<file path="config.mk">
export PLATFORM = ihp-sg13g2
export DESIGN_NAME = matrix_seq
export DESIGN_NICKNAME = d
export VERILOG_FILES = /design/src/rtl/matrix_seq.sv
export SDC_FILE = /design/constraint.sdc
export NUM_CORES = 1
export LEC_CHECK = 0
export ABC_AREA = 1
export BUFFER_PORTS_ARGS = -buffer_cell sg13g2_buf_2
export CAP_MARGIN = 20
export CORE_ASPECT_RATIO = 0.5
export CORE_MARGIN = 20
export CORE_UTILIZATION = 53
export CTS_BUF_LIST = sg13g2_buf_8 sg13g2_buf_16
export DETAILED_ROUTE_END_ITERATION = 16
export PLACE_DENSITY_LB_ADDON = 0.25
export SLEW_MARGIN = 20
export SYNTH_ARGS = -nofsm -noshare
export SYNTH_HDL_FRONTEND = slang
export SYNTH_SLANG_ARGS = --single-unit
</file>
<file path="constraint.sdc">
create_clock -name clk -period 15.66 [get_ports clk]
set_input_delay 1.566 -clock clk [delete_from_list [all_inputs] [get_ports clk]]
set_output_delay 1.566 -clock clk [all_outputs]
set_load 0.02 [all_outputs]
</file>
<file path="src/rtl/matrix_seq.sv">
// Insert/query sequencer for the adjacency-matrix element array: resolves vertex IDs to slots,
// allocates new slots, strobes row writes and reduces row hits. Optional MATRIX_SEQ_DEDUP_EN.
module matrix_seq #(
    parameter  int WINSIZE  = 200,
    parameter  int ID_WIDTH = 11,
    localparam int ADDR_W   = $clog2(WINSIZE)
) (
    input  logic                clk,
    input  logic                rst_n,
    input  logic                edge_valid,
    input  logic [ID_WIDTH-1:0] edge_src,
    input  logic [ID_WIDTH-1:0] edge_dst,
    output logic                edge_ready,
    input  logic                qry_valid,
    input  logic [ID_WIDTH-1:0] qry_src,
    input  logic [ID_WIDTH-1:0] qry_dst,
    output logic                qry_ready,
    output logic                result_valid,
    output logic                result_edge,
    output logic [ID_WIDTH-1:0] edge_in,
    output logic [WINSIZE-1:0]  data_rdy_in,
    output logic                edge_rdy,
    output logic [ADDR_W-1:0]   edge_addr,
    input  logic [WINSIZE-1:0]  is_equal_vec,
    input  logic [WINSIZE-1:0]  has_edge_vec,
`ifdef MATRIX_SEQ_DEDUP_EN
    output logic [15:0]         dup_cnt,
`endif
    output logic [ADDR_W:0]     fill_cnt,
    output logic                overflow,
    output logic                multi_hit
);

    // Handshakes: a request is taken on the posedge where valid and ready are both high;
    // ready depends only on FSM state (and edge_valid for queries), never on the
    // request payload, and the payload need not be held after that edge.

    typedef enum logic [3:0] {
        IDLE, LOOK_DST, RES_DST, LOOK_SRC, RES_SRC, WRITE,
        Q_LOOK_DST, Q_RES_DST, Q_LOOK_SRC, Q_RES_SRC, Q_READ, Q_SAMPLE,
        D_READ, D_SAMPLE
    } state_t;

    state_t              state, next_state;
    logic [ID_WIDTH-1:0] src_id, dst_id;
    logic [ADDR_W-1:0]   dst_slot, hit_idx, res_slot;
    logic                q_miss;
    logic                hit, multi, full;
    logic                alloc, set_ovf, set_mh, ld_dst, ld_addr, q_miss_set;
`ifdef MATRIX_SEQ_DEDUP_EN
    logic                dup_inc;
`endif

    assign hit      = |is_equal_vec;
    assign multi    = |(is_equal_vec & (is_equal_vec - WINSIZE'(1)));
    assign full     = (fill_cnt == (ADDR_W+1)'(WINSIZE));
    assign res_slot = hit ? hit_idx : fill_cnt[ADDR_W-1:0];

    assign edge_ready = rst_n && (state == IDLE);
    assign qry_ready  = edge_ready && !edge_valid;

    // Lowest set index wins when several elements claim the same ID.
    always_comb begin
        hit_idx = '0;
        for (int i = WINSIZE - 1; i >= 0; i--)
            if (is_equal_vec[i]) hit_idx = ADDR_W'(i);
    end

    always_comb begin
        next_state   = state;
        edge_in      = '0;
        data_rdy_in  = '0;
        edge_rdy     = 1'b0;
        result_valid = 1'b0;
        result_edge  = 1'b0;
        alloc        = 1'b0;
        set_ovf      = 1'b0;
        set_mh       = 1'b0;
        ld_dst       = 1'b0;
        ld_addr      = 1'b0;
        q_miss_set   = 1'b0;
`ifdef MATRIX_SEQ_DEDUP_EN
        dup_inc      = 1'b0;
`endif
        case (state)
            IDLE: begin
                if (edge_valid)     next_state = LOOK_DST;
                else if (qry_valid) next_state = Q_LOOK_DST;
            end
            LOOK_DST: begin edge_in = dst_id; next_state = RES_DST; end
            RES_DST: begin
                edge_in = dst_id;
                set_mh  = hit && multi;
                if (hit) begin
                    ld_dst     = 1'b1;
                    next_state = LOOK_SRC;
                end else if (!full) begin
                    data_rdy_in = WINSIZE'(1) << fill_cnt;
                    alloc       = 1'b1;
                    ld_dst      = 1'b1;
                    next_state  = LOOK_SRC;
                end else begin
                    set_ovf    = 1'b1;
                    next_state = IDLE;
                end
            end
            LOOK_SRC: begin edge_in = src_id; next_state = RES_SRC; end
            RES_SRC: begin
                edge_in = src_id;
                set_mh  = hit && multi;
                if (hit || !full) begin
                    if (!hit) begin
                        data_rdy_in = WINSIZE'(1) << fill_cnt;
                        alloc       = 1'b1;
                    end
                    ld_addr = 1'b1;
`ifdef MATRIX_SEQ_DEDUP_EN
                    next_state = D_READ;
`else
                    next_state = WRITE;
`endif
                end else begin
                    set_ovf    = 1'b1;
                    next_state = IDLE;
                end
            end
            WRITE: begin edge_in = src_id; edge_rdy = 1'b1; next_state = IDLE; end
`ifdef MATRIX_SEQ_DEDUP_EN
            D_READ: begin edge_in = src_id; next_state = D_SAMPLE; end
            D_SAMPLE: begin
                edge_in = src_id;
                if (|has_edge_vec) begin
                    dup_inc    = 1'b1;
                    next_state = IDLE;
                end else begin
                    next_state = WRITE;
                end
            end
`endif
            Q_LOOK_DST: begin edge_in = dst_id; next_state = Q_RES_DST; end
            Q_RES_DST: begin
                edge_in = dst_id;
                set_mh  = hit && multi;
                if (hit) begin
                    ld_dst     = 1'b1;
                    next_state = Q_LOOK_SRC;
                end else begin
                    q_miss_set = 1'b1;
                    next_state = Q_SAMPLE;
                end
            end
            Q_LOOK_SRC: begin edge_in = src_id; next_state = Q_RES_SRC; end
            Q_RES_SRC: begin
                edge_in = src_id;
                set_mh  = hit && multi;
                if (hit) begin
                    ld_addr    = 1'b1;
                    next_state = Q_READ;
                end else begin
                    q_miss_set = 1'b1;
                    next_state = Q_SAMPLE;
                end
            end
            Q_READ: begin edge_in = src_id; next_state = Q_SAMPLE; end
            Q_SAMPLE: begin
                edge_in      = src_id;
                result_valid = 1'b1;
                result_edge  = !q_miss && (|has_edge_vec);
                next_state   = IDLE;
            end
            default: next_state = IDLE;
        endcase
    end

    always_ff @(posedge clk or negedge rst_n) begin
        if (!rst_n) begin
            state     <= IDLE;
            src_id    <= '0;
            dst_id    <= '0;
            dst_slot  <= '0;
            edge_addr <= '0;
            fill_cnt  <= '0;
            overflow  <= 1'b0;
            multi_hit <= 1'b0;
            q_miss    <= 1'b0;
        end else begin
            state <= next_state;
            if (state == IDLE) begin
                q_miss <= 1'b0;
                if (edge_valid) begin
                    src_id <= edge_src;
                    dst_id <= edge_dst;
                end else if (qry_valid) begin
                    src_id <= qry_src;
                    dst_id <= qry_dst;
                end
            end
            if (q_miss_set) q_miss    <= 1'b1;
            if (ld_dst)     dst_slot  <= res_slot;
            if (ld_addr)    edge_addr <= dst_slot;
            if (alloc)      fill_cnt  <= fill_cnt + (ADDR_W+1)'(1);
            if (set_ovf)    overflow  <= 1'b1;
            if (set_mh)     multi_hit <= 1'b1;
        end
    end

`ifdef MATRIX_SEQ_DEDUP_EN
    always_ff @(posedge clk or negedge rst_n) begin
        if (!rst_n)                         dup_cnt <= '0;
        else if (dup_inc && dup_cnt != '1)  dup_cnt <= dup_cnt + 16'd1;
    end
`endif

endmodule

</file>
After elaboration in Yosys (flattened, before gate mapping)
Index checks and enable logic that the tools add are counted.
{"block": "word_totals", "in_bits": 448, "output_inout_bits": 235, "elab_cells": 285, "regBits": 54}
{"block": "op_classes", "eq_ne": 13, "muxes": 240, "bitwise": 1, "reduce_logical": 19, "shift": 1, "addsub": 2}
{"op": "8-bit two-way mux", "n": 201}
{"op": "200-bit two-way mux", "n": 4}
{"op": "200-bit OR reduction", "n": 3}
{"op": "200-bit case mux with 2 select lines", "n": 1}
{"op": "200-bit AND", "n": 1}
{"op": "1-bit by 9-bit << shifter with 200-bit output, first input constant", "n": 1}
{"op": "200-bit by 1-bit subtractor with 200-bit output, second input constant", "n": 1}
{"op": "11-bit two-way mux", "n": 4}
{"op": "4-bit case mux with 10 select lines", "n": 1}
{"op": "11-bit case mux with 2 select lines", "n": 1}
{"op": "1-bit two-way mux", "n": 18}
{"op": "4-bit by 3-bit == test with 1-bit output, second input constant", "n": 4}
{"op": "4-bit == test, second input constant", "n": 4}
{"op": "9-bit by 1-bit adder with 9-bit output, second input constant", "n": 1}
{"op": "9-bit by 8-bit == test with 1-bit output, second input constant", "n": 1}
{"op": "4-bit by 2-bit == test with 1-bit output, second input constant", "n": 2}
{"op": "4-bit two-way mux", "n": 2}
{"op": "1-bit case mux with 2 select lines", "n": 4}
{"op": "4-bit OR reduction", "n": 2}
{"op": "7-bit OR reduction", "n": 1}
{"op": "2-bit two-way mux", "n": 3}
{"op": "4-bit by 1-bit == test with 1-bit output, second input constant", "n": 1}
{"op": "1-bit logical AND", "n": 4}
{"op": "4-bit logical NOT", "n": 1}
{"op": "other kinds (7)", "n": 10}

Logic depth before layout (Yosys ltp)
Gate-level depths: netlist of run 1.
{"block": "depth", "ltp_word": 201, "ltp_mapped": 201}

Least setup slack after synthesis of run 1
OpenSTA, ideal clock, no wires.
{"block": "synth_path", "path_kind": "input to register", "from": "input port is_equal_vec[198]", "to": "register dst_slot[0]", "path_buffers": 0, "setup_time_ps": 121, "arrival_ps": 8577, "cell_stages": 201, "path_slack_ps": 6963, "path_cell_list": "inv_4 -> nand2_2 -> nand2_2 -> nand2_2 -> nand2_2 -> nand2_2 -> nand2_2 -> nand2_2 -> nand2_2 -> nand2_2 -> nand2_2 -> nand2_2 -> nand2_2 -> nand2_2 -> nand2_2 -> nand2_2 -> nand2_2 -> nand2_2 -> [... 165 more ...] -> nand2_2 -> nand2_2 -> nand2_2 -> nand2_2 -> nand2_2 -> nand2_2 -> nand2_2 -> nand2_2 -> nand2_2 -> nand2_2 -> nand2_2 -> nand2_2 -> nand2_2 -> nand2_2 -> nand2_2 -> nand2_2 -> nand2_2 -> a21oi_2"}
{"block": "synth_via", "elab_chain_len": 200}
{"item": "from (decl)", "line_no": "24", "rtl": "input logic [WINSIZE-1:0] is_equal_vec,"}
{"item": "8-bit two-way mux (199 in series)", "line_no": "66", "rtl": "if (is_equal_vec[i]) hit_idx = ADDR_W'(i);"}
{"item": "8-bit two-way mux", "line_no": "57", "rtl": "assign res_slot = hit ? hit_idx : fill_cnt[ADDR_W-1:0];"}
{"item": "to (signal assigned)", "line_no": "199", "rtl": "if (ld_dst) dst_slot <= res_slot;"}
{"item": "to (decl)", "line_no": "46", "rtl": "logic [ADDR_W-1:0] dst_slot, hit_idx, res_slot;"}
Parallel ways exist; a longest one is shown, timed or not.
A chain may end at the register's enable or synchronous reset.

Worst setup path after layout of run 1
Same ends and word-level chain as after synthesis.

==> out/metrics.cfg, run 1 <==
[outcome]
status = finished, final reports clean

[global_routing]
grt_pass1_wl_um = 110000
grt_max_degree = 9
antenna_found_initial = 0
grt_pass1_vias = 14500
grt_overflow = 0
grt.total_usage_pct = 17.9

[setup_path]
slowest_stage = buf_2
rrSetupSlack_ps = 13480
cp_max_fo = 3
cp-start-kind = input port
crit_top_cell = nand2_2
path_class = input port to flop
required_ps = 15720
arrival_ps = 9390
endpoint_kind = flop
cpPeakStageDelay_ps = 80

[timing]
max_freq_mhz = 107
rsz0062_at_grt = no
skew_ps = 2.33
worst_pin_slew_ps = 595
slew_headroom_pct = 76.3
finalCritPeriodShare_pct = 59.6
tns_ps = 0
timing.final.hold_violations = 0
slew_violations = 0
min_period_ps = 9340
finalSetupViolations = 0
drv_fanout = 0

[cts]
cts_tree = built
cts_hold_repair.buffers = 0
cts_setup_buffers = 0
cts_root_buffer = buf_8
clk_path_buf_depth = 2
cts_num_sinks = 54
cts_resized = 0
clk_latency_ps = 170
htree_levels = 3
cts-buffers-inserted = 9
clk_pin_slew_worst_paths_ps = 30

[finish]
fill_cells = 1926
layout_common_cells = buf_2, nor2_1, nand2_2, inv_1, nand2_1
antenna_cells = 0
design_area_um2 = 25500
final_layout_size_suffix_gt1_share_pct = 39.6
multi_input_area_um2 = 12900
fin_cells = 2615
nets = 3063
seqCellArea_um2 = 2650
mostFrequentLayoutCell = buf_2
syn_to_final_growth_pct = 33.6

[synth]
syn_area_per_cell_um2 = 9.95
syn-instance-count = 1915
syn_nets = 2363
yosysWarnings = 1
ys_seq_area_share_pct = 13.9
ys_ff_latch = 54
ys_types = 32
syn_area_um2 = 19100
synth_ff_type = dfrbpq_1

[floorplanning]
tapCellCount = 0
io_pins = 683
rows = 34
fp.dieH_um = 174
die-width_um = 308
coreArea_um2 = 34400
start_util_pct = 55.4
die_area_um2 = 53700

[power_and_ir_drop]
ir_worst_vdd_v = 0.00103
power.total_w = 0.000638
powerDensity_nw_per_um2 = 25.1
p_leak_nw = 698

[drt]
ant_nets = 0
vias = 15900
wl_um = 77400
drt_iter0_markers = 1200
drc_errors = 0
wl_per_cell_um = 29.6
dr.pass1.iters = 5
via_per_inst = 6.06

[flow_run]
cap_violations = 0

[place]
place_area_um2 = 25200
routabilityCongestion = 0.678
dp_hpwl_um = 70900
dp.cells = 2604
portBuffers = 682

[min_path]
hp-class = flop to flop

[per-layer routing]
| layer | vias to the layer above | part of all wire [%] | wire length, um | track usage [%] |
|---|---|---|---|---|
| Metal1 | 7598 | - | - | - |
| Metal2 | 7386 | 50 | 38500 | 45.9 |
| Metal3 | 852 | 41 | 31900 | 26.2 |
| Metal4 | 20 | 8.9 | 6910 | 1.60 |
| Metal5 | - | 0.23 | 178 | 0.0384 |
[final cells by class]
class / instances / share of cell area, %
clock buffers: 9 / 0.834
clock inverters: 2 / 0.0428
inverters: 335 / 10.9
multi-input cells: 1440 / 50.8
flip-flops and latches: 54 / 10.4
repair buffers: 775 / 27.0
[synth_stat cells (16+ instances only)]
cell type | n | area (um^2)
nor2_1 | 360 | 2610
nand3b_1 | 16 | 203
a22oi_1 | 17 | 184
inv_2 | 49 | 356
nand2_1 | 151 | 1100
nor2b_1 | 22 | 200
buf_1 | 78 | 566
nand2b_1 | 66 | 599
nor3_1 | 72 | 653
dfrbpq_1 | 54 | 2650
nor4_1 | 84 | 914
inv_1 | 191 | 1040
nand4_1 | 31 | 337
nand2_2 | 199 | 2170
inv_4 | 55 | 599
a21oi_1 | 131 | 1190
nand3_1 | 129 | 1170
o21ai_1 | 122 | 1110
inv_8 | 36 | 653
[worst max-delay path, delay by kind of cell]
kind            cells  cell delay (ps)
compound gates      1               50
buf+inv             2              110
simple gates      199             7280
[report_power, final]
part           switching (W)  internal [W]
Clock              0.0000325     0.0000427
Combinational       0.000180      0.000115
Sequential         0.0000168      0.000250
Total               0.000230      0.000408
[final timing paths]
check	startpoint	endpoint	depth (start not counted)
worst max-delay path	is_equal_vec[198]	dst_slot[0]$_DFFE_PN0P_	202
worst min-delay path	multi_hit$_DFFE_PN0P_	multi_hit$_DFFE_PN0P_	1
worst max register to register	fill_cnt[0]$_DFFE_PN0P_	edge_addr[7]$_DFFE_PN0P_	14
worst min register to register	multi_hit$_DFFE_PN0P_	multi_hit$_DFFE_PN0P_	1
max in group asynchronous	rst_n	dst_id[5]$_DFFE_PN0P_	4
min in group asynchronous	rst_n	multi_hit$_DFFE_PN0P_	1
[kinds of logic after synthesis]
family                    share of synthesized area (%)
and+or+nand+nor                                    52.7
AOI/OAI and AO/OA                                  14.6
buffers and inverters                              18.2
DFF                                                13.9
muxes                                             0.190
xor gates and xnor gates                          0.381
[per-stage QoR]
| step | worst slack, ps | hold WS, ps | util [%] |
|---|---|---|---|
| after detailed placement | 6250 | 279 | 73.3 |
| after global placement | 6510 | 274 | 73.3 |
| after CTS | 6420 | 289 | 74.0 |
| after global routing | 5690 | 311 | 74.0 |
| after floorplan | 6960 | 270 | - |
| final | 6320 | 285 | 74.0 |
[sequential cells by signal (all words and copies together), names as in the netlist]
signal     count
src_id        11
fill_cnt       9
overflow       1
state          4
dst_id        11
dst_slot       8
q_miss         1
multi_hit      1
edge_addr      8
Note: power is estimated with default switching activity, not from simulation.
==> run 2: changes to the inputs <==
--- a/config.mk
+++ b/config.mk
@@ -10,7 +10,7 @@
 export CAP_MARGIN = 20
 export CORE_ASPECT_RATIO = 0.5
 export CORE_MARGIN = 20
-export CORE_UTILIZATION = 53
+export CORE_UTILIZATION = 49
 export CTS_BUF_LIST = sg13g2_buf_8 sg13g2_buf_16
 export DETAILED_ROUTE_END_ITERATION = 16
 export PLACE_DENSITY_LB_ADDON = 0.25
==> constraint.sdc (replaced) <==
create_clock -name clk -period 9.1 [get_ports clk]
set_input_delay 0.91 -clock clk [delete_from_list [all_inputs] [get_ports clk]]
set_output_delay 0.91 -clock clk [all_outputs]
set_load 0.02 [all_outputs]
==> run 2 against run 1 <==
Compared with the run above: clock power grew to 2.8 times the previous value; design area is 0.86% higher; non-clock buffer count is 3 lower; critical path type unchanged; highest routed layer unchanged.
==> out/metrics.cfg, run 2 (synthesis results as in run 1) <==
[drt]
ant_nets = 0  ; unchanged
vias = 15600  ; -1.8%
drt_iter0_markers = 1305  ; +8.8%
via_per_inst = 5.96  ; -1.7%
dr.pass1.iters = 4  ; -1
wl_per_cell_um = 29.4  ; -0.54%
wl_um = 76900  ; -0.65%
drc_errors = 0  ; unchanged

[place]
routabilityCongestion = 0.757  ; +12%
portBuffers = 682  ; unchanged
dp_hpwl_um = 70200  ; -1.0%
dp.cells = 2601  ; -0.12%

[setup_path]
endpoint_kind = flop
rrSetupSlack_ps = 6860  ; -6620 ps
path_class = input port to flop
path_buf_inv = 2  ; unchanged
r2r_end = dst_slot[1]$_DFFE_PN0P_
arrival_ps = 8750  ; -640 ps
path_depth = 202  ; unchanged
required_ps = 9140  ; -6580 ps
cp-endpoint = dst_slot[0]$_DFFE_PN0P_
cpPeakStageDelay_ps = 70  ; about the same
crit_top_cell = nand2_2
path_delay_family = simple AND/OR/NAND/NOR gates
slowest_stage = nand2_2
r2r_cells = 15  ; +1
r2r_start = fill_cnt[0]$_DFFE_PN0P_
critical_path.startpoint = is_equal_vec[198]
cp-start-kind = input port
cp_max_fo = 3  ; unchanged

[cts]
cts_root_buffer = buf_16
cts_tree = built
cts_num_sinks = 54  ; unchanged
cts-buffers-inserted = 9  ; unchanged
clk_pin_slew_worst_paths_ps = 20  ; about the same
clk_latency_ps = 160  ; about the same
htree_levels = 3  ; unchanged
clk_path_buf_depth = 2  ; unchanged
cts_setup_buffers = 0  ; unchanged

[outcome]
status = finished, final reports clean

[floorplanning]
io_pins = 683  ; unchanged
fp.dieH_um = 179  ; +3.1%
rows = 36  ; +5.9%
start_util_pct = 50.3  ; -5.1 points
coreArea_um2 = 37900  ; +10%
tapCellCount = 0  ; unchanged
die-width_um = 319  ; +3.5%
die_area_um2 = 57200  ; +6.7%

[finish]
reg.largest.list = dst_id: 11 flops, src_id: 11 flops, fill_cnt: 9 flops
fill_cells = 2203  ; +14%
fin_cells = 2612  ; -0.11%
fin_util_pct = 67.8  ; -6.2 points
nets = 3060  ; -0.098%
final_layout_size_suffix_gt1_share_pct = 39.6  ; +0.045 points
layout_common_cells = buf_2, nor2_1, nand2_2, inv_1, nand2_1
mostFrequentLayoutCell = buf_2
multi_input_area_um2 = 12900  ; unchanged
seqCellArea_um2 = 2650  ; unchanged
syn_to_final_growth_pct = 34.7
antenna_cells = 0  ; unchanged

[timing]
worst_pin_slew_ps = 630  ; +34.9 ps
min_period_ps = 8710
tns_ps = 0  ; unchanged
drv_fanout = 0  ; unchanged
slew_headroom_pct = 74.9  ; -1.4 points
skew_ps = 3.09  ; +0.755 ps
timing.final.hold_violations = 0  ; unchanged
max_freq_mhz = 115
finalCritPeriodShare_pct = 95.7
whs_ps = 277  ; -8.04 ps
slew_violations = 0  ; unchanged
finalSetupViolations = 0  ; unchanged
rsz0062_at_grt = yes

[global_routing]
grt_pass1_vias = 14600  ; +0.68%
gr-usage-metal4_pct = 0.807  ; -0.80 points
use_metal2_pct = 42.9  ; -3.0 points
top_usage_layer = Metal2
antenna_found_initial = 0  ; unchanged
grt_pass1_wl_um = 109000  ; -1.0%
grt_overflow = 0  ; unchanged
grt_max_degree = 9  ; unchanged
grt_util_metal3_pct = 25.2  ; -1.0 points
grt.total_usage_pct = 16.7  ; -1.2 points

[flow_run]
cap_violations = 0  ; unchanged

[power_and_ir_drop]
p_leak_nw = 897  ; +28%
ir_worst_vdd_v = 0.00319  ; +210%
powerDensity_nw_per_um2 = 45.9  ; +83%

[min_path]
hp-class = flop to flop

run 2: timing repair:
item                       in CTS  in global routing
resized for setup               0                  3
hold buffers                    0                  0
setup endpoints to repair       0                  1
run 2: per-stage QoR:
step	area [um^2]	power (W)	setup WS [ps]
after global routing	25700	0.00124	-313
after detailed placement	25200	0.000962	291
after floorplan	19100	0.000742	1060
after CTS	25600	0.00118	442
after global placement	25200	0.000952	522
final	25700	0.00118	390
run 2: per-layer routing:
| layer | up-vias | part of all wire, % | routed length (um) |
|---|---|---|---|
| Metal1 | 7593 | - | - |
| Metal2 | 7251 | 50 | 38800 |
| Metal3 | 714 | 42 | 32300 |
| Metal4 | 12 | 7.2 | 5530 |
| Metal5 | - | 0.36 | 274 |
run 2: area by class of cell:
class,instances,share of cell area (%)
clock buffer,9,1.59
inverter,335,10.9
clock inverter,2,0.0424
timing repair buffer,772,26.8
sequential,54,10.3
multi-input combinational,1440,50.4
run 2: how the worst min path moves through the flow:
| stage | from | slack [ps] | endpoint | depth (start not counted) |
|---|---|---|---|---|
| 3_5_place_dp | overflow$_DFFE_PN0P_ | 280 | overflow$_DFFE_PN0P_ | 1 |
| 2_1_floorplan | dst_slot[1]$_DFFE_PN0P_ | 270 | edge_addr[1]$_DFFE_PN0P_ | 2 |
| 4_1_cts | overflow$_DFFE_PN0P_ | 280 | overflow$_DFFE_PN0P_ | 1 |
| 3_3_place_gp | overflow$_DFFE_PN0P_ | 270 | overflow$_DFFE_PN0P_ | 1 |
| 5_1_grt | overflow$_DFFE_PN0P_ | 290 | overflow$_DFFE_PN0P_ | 1 |
| 6_report | overflow$_DFFE_PN0P_ | 280 | overflow$_DFFE_PN0P_ | 1 |
run 2: power by group:
group          internal (W)  switching, W
registers          0.000431     0.0000271
clock network      0.000144     0.0000658
logic              0.000198      0.000311
==> run 3: changes to the inputs <==
--- a/config.mk
+++ b/config.mk
@@ -5,9 +5,8 @@
 export SDC_FILE = /design/constraint.sdc
 export NUM_CORES = 1
 export LEC_CHECK = 0
-export ABC_AREA = 1
 export BUFFER_PORTS_ARGS = -buffer_cell sg13g2_buf_2
-export CAP_MARGIN = 20
+export CAP_MARGIN = 0
 export CORE_ASPECT_RATIO = 0.5
 export CORE_MARGIN = 20
 export CORE_UTILIZATION = 49
==> run 3 against run 2 <==
Compared with the run above: register-to-register slack worse by 430 ps; routed wire length increased by 10%; sequential cell count did not move; via count is 3.1% higher; cell count down 11%; synthesized cell count decreased by 4.9%; critical path type is now input port to output port; critical endpoint is now data_rdy_in[1]; largest power group unchanged; highest routed layer unchanged.
==> out/metrics.cfg, run 3 <==
[floorplanning]
rows = 36  ; unchanged
io_pins = 683  ; unchanged
start_util_pct = 50.5  ; +0.14 points
coreArea_um2 = 38000  ; +0.34%
die-width_um = 320  ; +0.27%
fp.dieH_um = 180  ; +0.24%
die_area_um2 = 57500  ; +0.51%
tapCellCount = 0  ; unchanged

[flow_run]
cap_violations = 0  ; unchanged

[power_and_ir_drop]
ir_worst_vdd_v = 0.00283  ; -11%
powerDensity_nw_per_um2 = 48.2  ; +4.9%
p_leak_nw = 996  ; +11%

[global_routing]
grt_pass1_wl_um = 118000  ; +7.7%
use_metal2_pct = 44.6  ; +1.7 points
grt.total_usage_pct = 18.3  ; +1.6 points
gr-usage-metal4_pct = 2.50  ; +1.7 points
grt_overflow = 0  ; unchanged
top_usage_layer = Metal2
antenna_found_initial = 0  ; unchanged
grt_max_degree = 9  ; unchanged
grt_pass1_vias = 14800  ; +1.8%
grt_util_metal3_pct = 27.6  ; +2.3 points

[setup_path]
r2r_cells = 13  ; -2
path_cells = buf_2 -> nor4_1 -> nand4_1 -> nor4_1 -> and3_1 -> and2_2 -> nand2_2 -> nor3_2 -> nand2b_1 -> buf_1 -> buf_1 -> buf_1 -> buf_1 -> nor3_1 -> buf_2
path_class = input port to output port
rrSetupSlack_ps = 6430  ; -430 ps
path_buf_inv = 6  ; +4
required_ps = 8190  ; -950 ps
critical_path.startpoint = is_equal_vec[65]
path_delay_family = simple AND/OR/NAND/NOR gates
cp_max_fo = 8  ; +5
crit_top_cell = buf_1
r2r_end = dst_slot[0]$_DFFE_PN0P_
arrival_ps = 4650  ; -4100 ps
endpoint_kind = output port
cp-start-kind = input port
r2r_start = fill_cnt[3]$_DFFE_PN0P_
cpPeakStageDelay_ps = 570  ; +500 ps
slowest_stage = nand4_1

[min_path]
hp-start = overflow$_DFFE_PN0P_
min_to = overflow$_DFFE_PN0P_
worstHoldPathCells = 1  ; unchanged
hp-class = flop to flop

[synth]
synth.top_cell.area_share_pct = 13.8  ; -0.084 points
ys_types = 36  ; +13%
yosys.area.top_type = dfrbpq_1
synthTopCellsByCount = nor2_1, buf_1, nor3_1
ys_ff_latch = 54  ; unchanged
yosysWarnings = 1  ; unchanged
syn_nets = 2270  ; -3.9%
syn_area_per_cell_um2 = 10.5  ; +5.8%
yosys-top-cells-area = dfrbpq_1, nor2_1, nor3_1, o21ai_1, buf_1
syn-instance-count = 1822  ; -4.9%
ys_seq_area_share_pct = 13.8  ; -0.084 points
yosysMostFrequentCell = nor2_1
syn_area_um2 = 19200  ; +0.62%
synth_ff_type = dfrbpq_1

[drt]
vias = 16100  ; +3.1%
ant_nets = 0  ; unchanged
wl_per_cell_um = 36.7  ; +25%
drc_errors = 0  ; unchanged
wl_um = 84900  ; +10%
via_per_inst = 6.94  ; +16%
dr.pass1.iters = 5  ; +1
drt_iter0_markers = 1684  ; +29%

[timing]
finalSetupViolations = 0  ; unchanged
rsz0062_at_grt = no
skew_ps = 1.92  ; -1.17 ps
tns_ps = 0  ; unchanged
worst_pin_slew_ps = 750  ; +120 ps
timing.final.hold_violations = 0  ; unchanged
drv_fanout = 0  ; unchanged
slew_headroom_pct = 70.1  ; -4.8 points
min_period_ps = 5560  ; -3150 ps
slew_violations = 0  ; unchanged
max_freq_mhz = 180  ; +57%
finalCritPeriodShare_pct = 61.1  ; -35 points

[cts]
cts_hold_repair.buffers = 0  ; unchanged
htree_levels = 3  ; unchanged
cts_num_sinks = 54  ; unchanged
cts-buffers-inserted = 9  ; unchanged
clk_path_buf_depth = 2  ; unchanged
cts_tree = built
clk_pin_slew_worst_paths_ps = 20  ; about the same
cts_root_buffer = buf_16
cts_setup_buffers = 0  ; unchanged
cts_resized = 0  ; unchanged
clk_latency_ps = 160  ; about the same

[place]
portBuffers = 682  ; unchanged
dp_hpwl_um = 75300  ; +7.3%
routabilityCongestion = 0.778  ; +2.7%

[outcome]
status = finished, final reports clean

[finish]
nets = 2761  ; -9.8%
final_layout_size_suffix_gt1_share_pct = 31.7  ; -7.9 points
mostFrequentLayoutCell = buf_2
layout_common_cells = buf_2, nor2_1, nor3_1, o21ai_1
fill_cells = 2264  ; +2.8%
antenna_cells = 0  ; unchanged
reg.largest.list = dst_id: 11 flops, src_id: 11 flops, fill_cnt: 9 flops
fin_util_pct = 62.3  ; -5.4 points
syn_to_final_growth_pct = 23.6

## run 3: changes by cell type after synthesis, moves of 38 or more
cell	previous run	this run
nand4_1	31	74
nand2_1	151	113
o21ai_1	122	162
inv_1	191	89
or2_1	1	54
nor3_1	72	164
inv_4	55	0
a22oi_1	17	57
nand2_2	199	4
nor2_1	360	205
buf_1	78	188
inv_2	49	0
nand3_1	129	58
buf_2	2	76
## run 3: worst max-delay path by stage
stage,to,slack (ps),cells after the start
after floorplan,data_rdy_in[155],5300,18
after global placement,data_rdy_in[4],3900,15
after detailed placement,data_rdy_in[1],3690,15
after CTS,data_rdy_in[1],3680,15
after global routing,data_rdy_in[1],3270,15
final,data_rdy_in[1],3540,15
## run 3: report_power, final
part	internal [W]	switching [W]
Clock	0.000144	0.0000679
Combinational	0.000186	0.000293
Sequential	0.000424	0.0000259
Total	0.000754	0.000387
## run 3: metrics by stage
stage / hold slack, ps / instance area, um^2 / std cells / worst slack (ps) / power, W
floorplan: 263 / 19200 / 1822 / 5300 / 0.000739
global placement: 274 / 23300 / 2302 / 3900 / 0.000912
detailed placement: 278 / 23300 / 2302 / 3690 / 0.000919
CTS: 285 / 23700 / 2313 / 3680 / 0.00113
global route: 294 / 23700 / 2313 / 3270 / 0.00120
finish: 286 / 23700 / 2313 / 3540 / 0.00114
## run 3: cells by family after synthesis
logic type	share of synthesized area, %
compound gates	18.5
xor+xnor	0.833
buf+inv	17.5
flops	13.8
mux	0.946
simple gates	48.4
## run 3: routing by layer
layer | vias to the layer above | wire [um] | part of all wire (%)
Metal1 | 7342 | - | -
Metal2 | 7584 | 39400 | 46
Metal3 | 1071 | 35900 | 42
Metal4 | 60 | 8430 | 9.9
Metal5 | - | 1130 | 1.3
## run 3: area by class of cell
cell class	instances	area [um^2]	area share [%]
multi-input cells	1368	13200	55.6
repair buffers	791	6980	29.4
flip-flops and latches	54	2650	11.2
inverters	89	484	2.04
clock buffers	9	408	1.72
clock inverters	2	10.9	0.0459
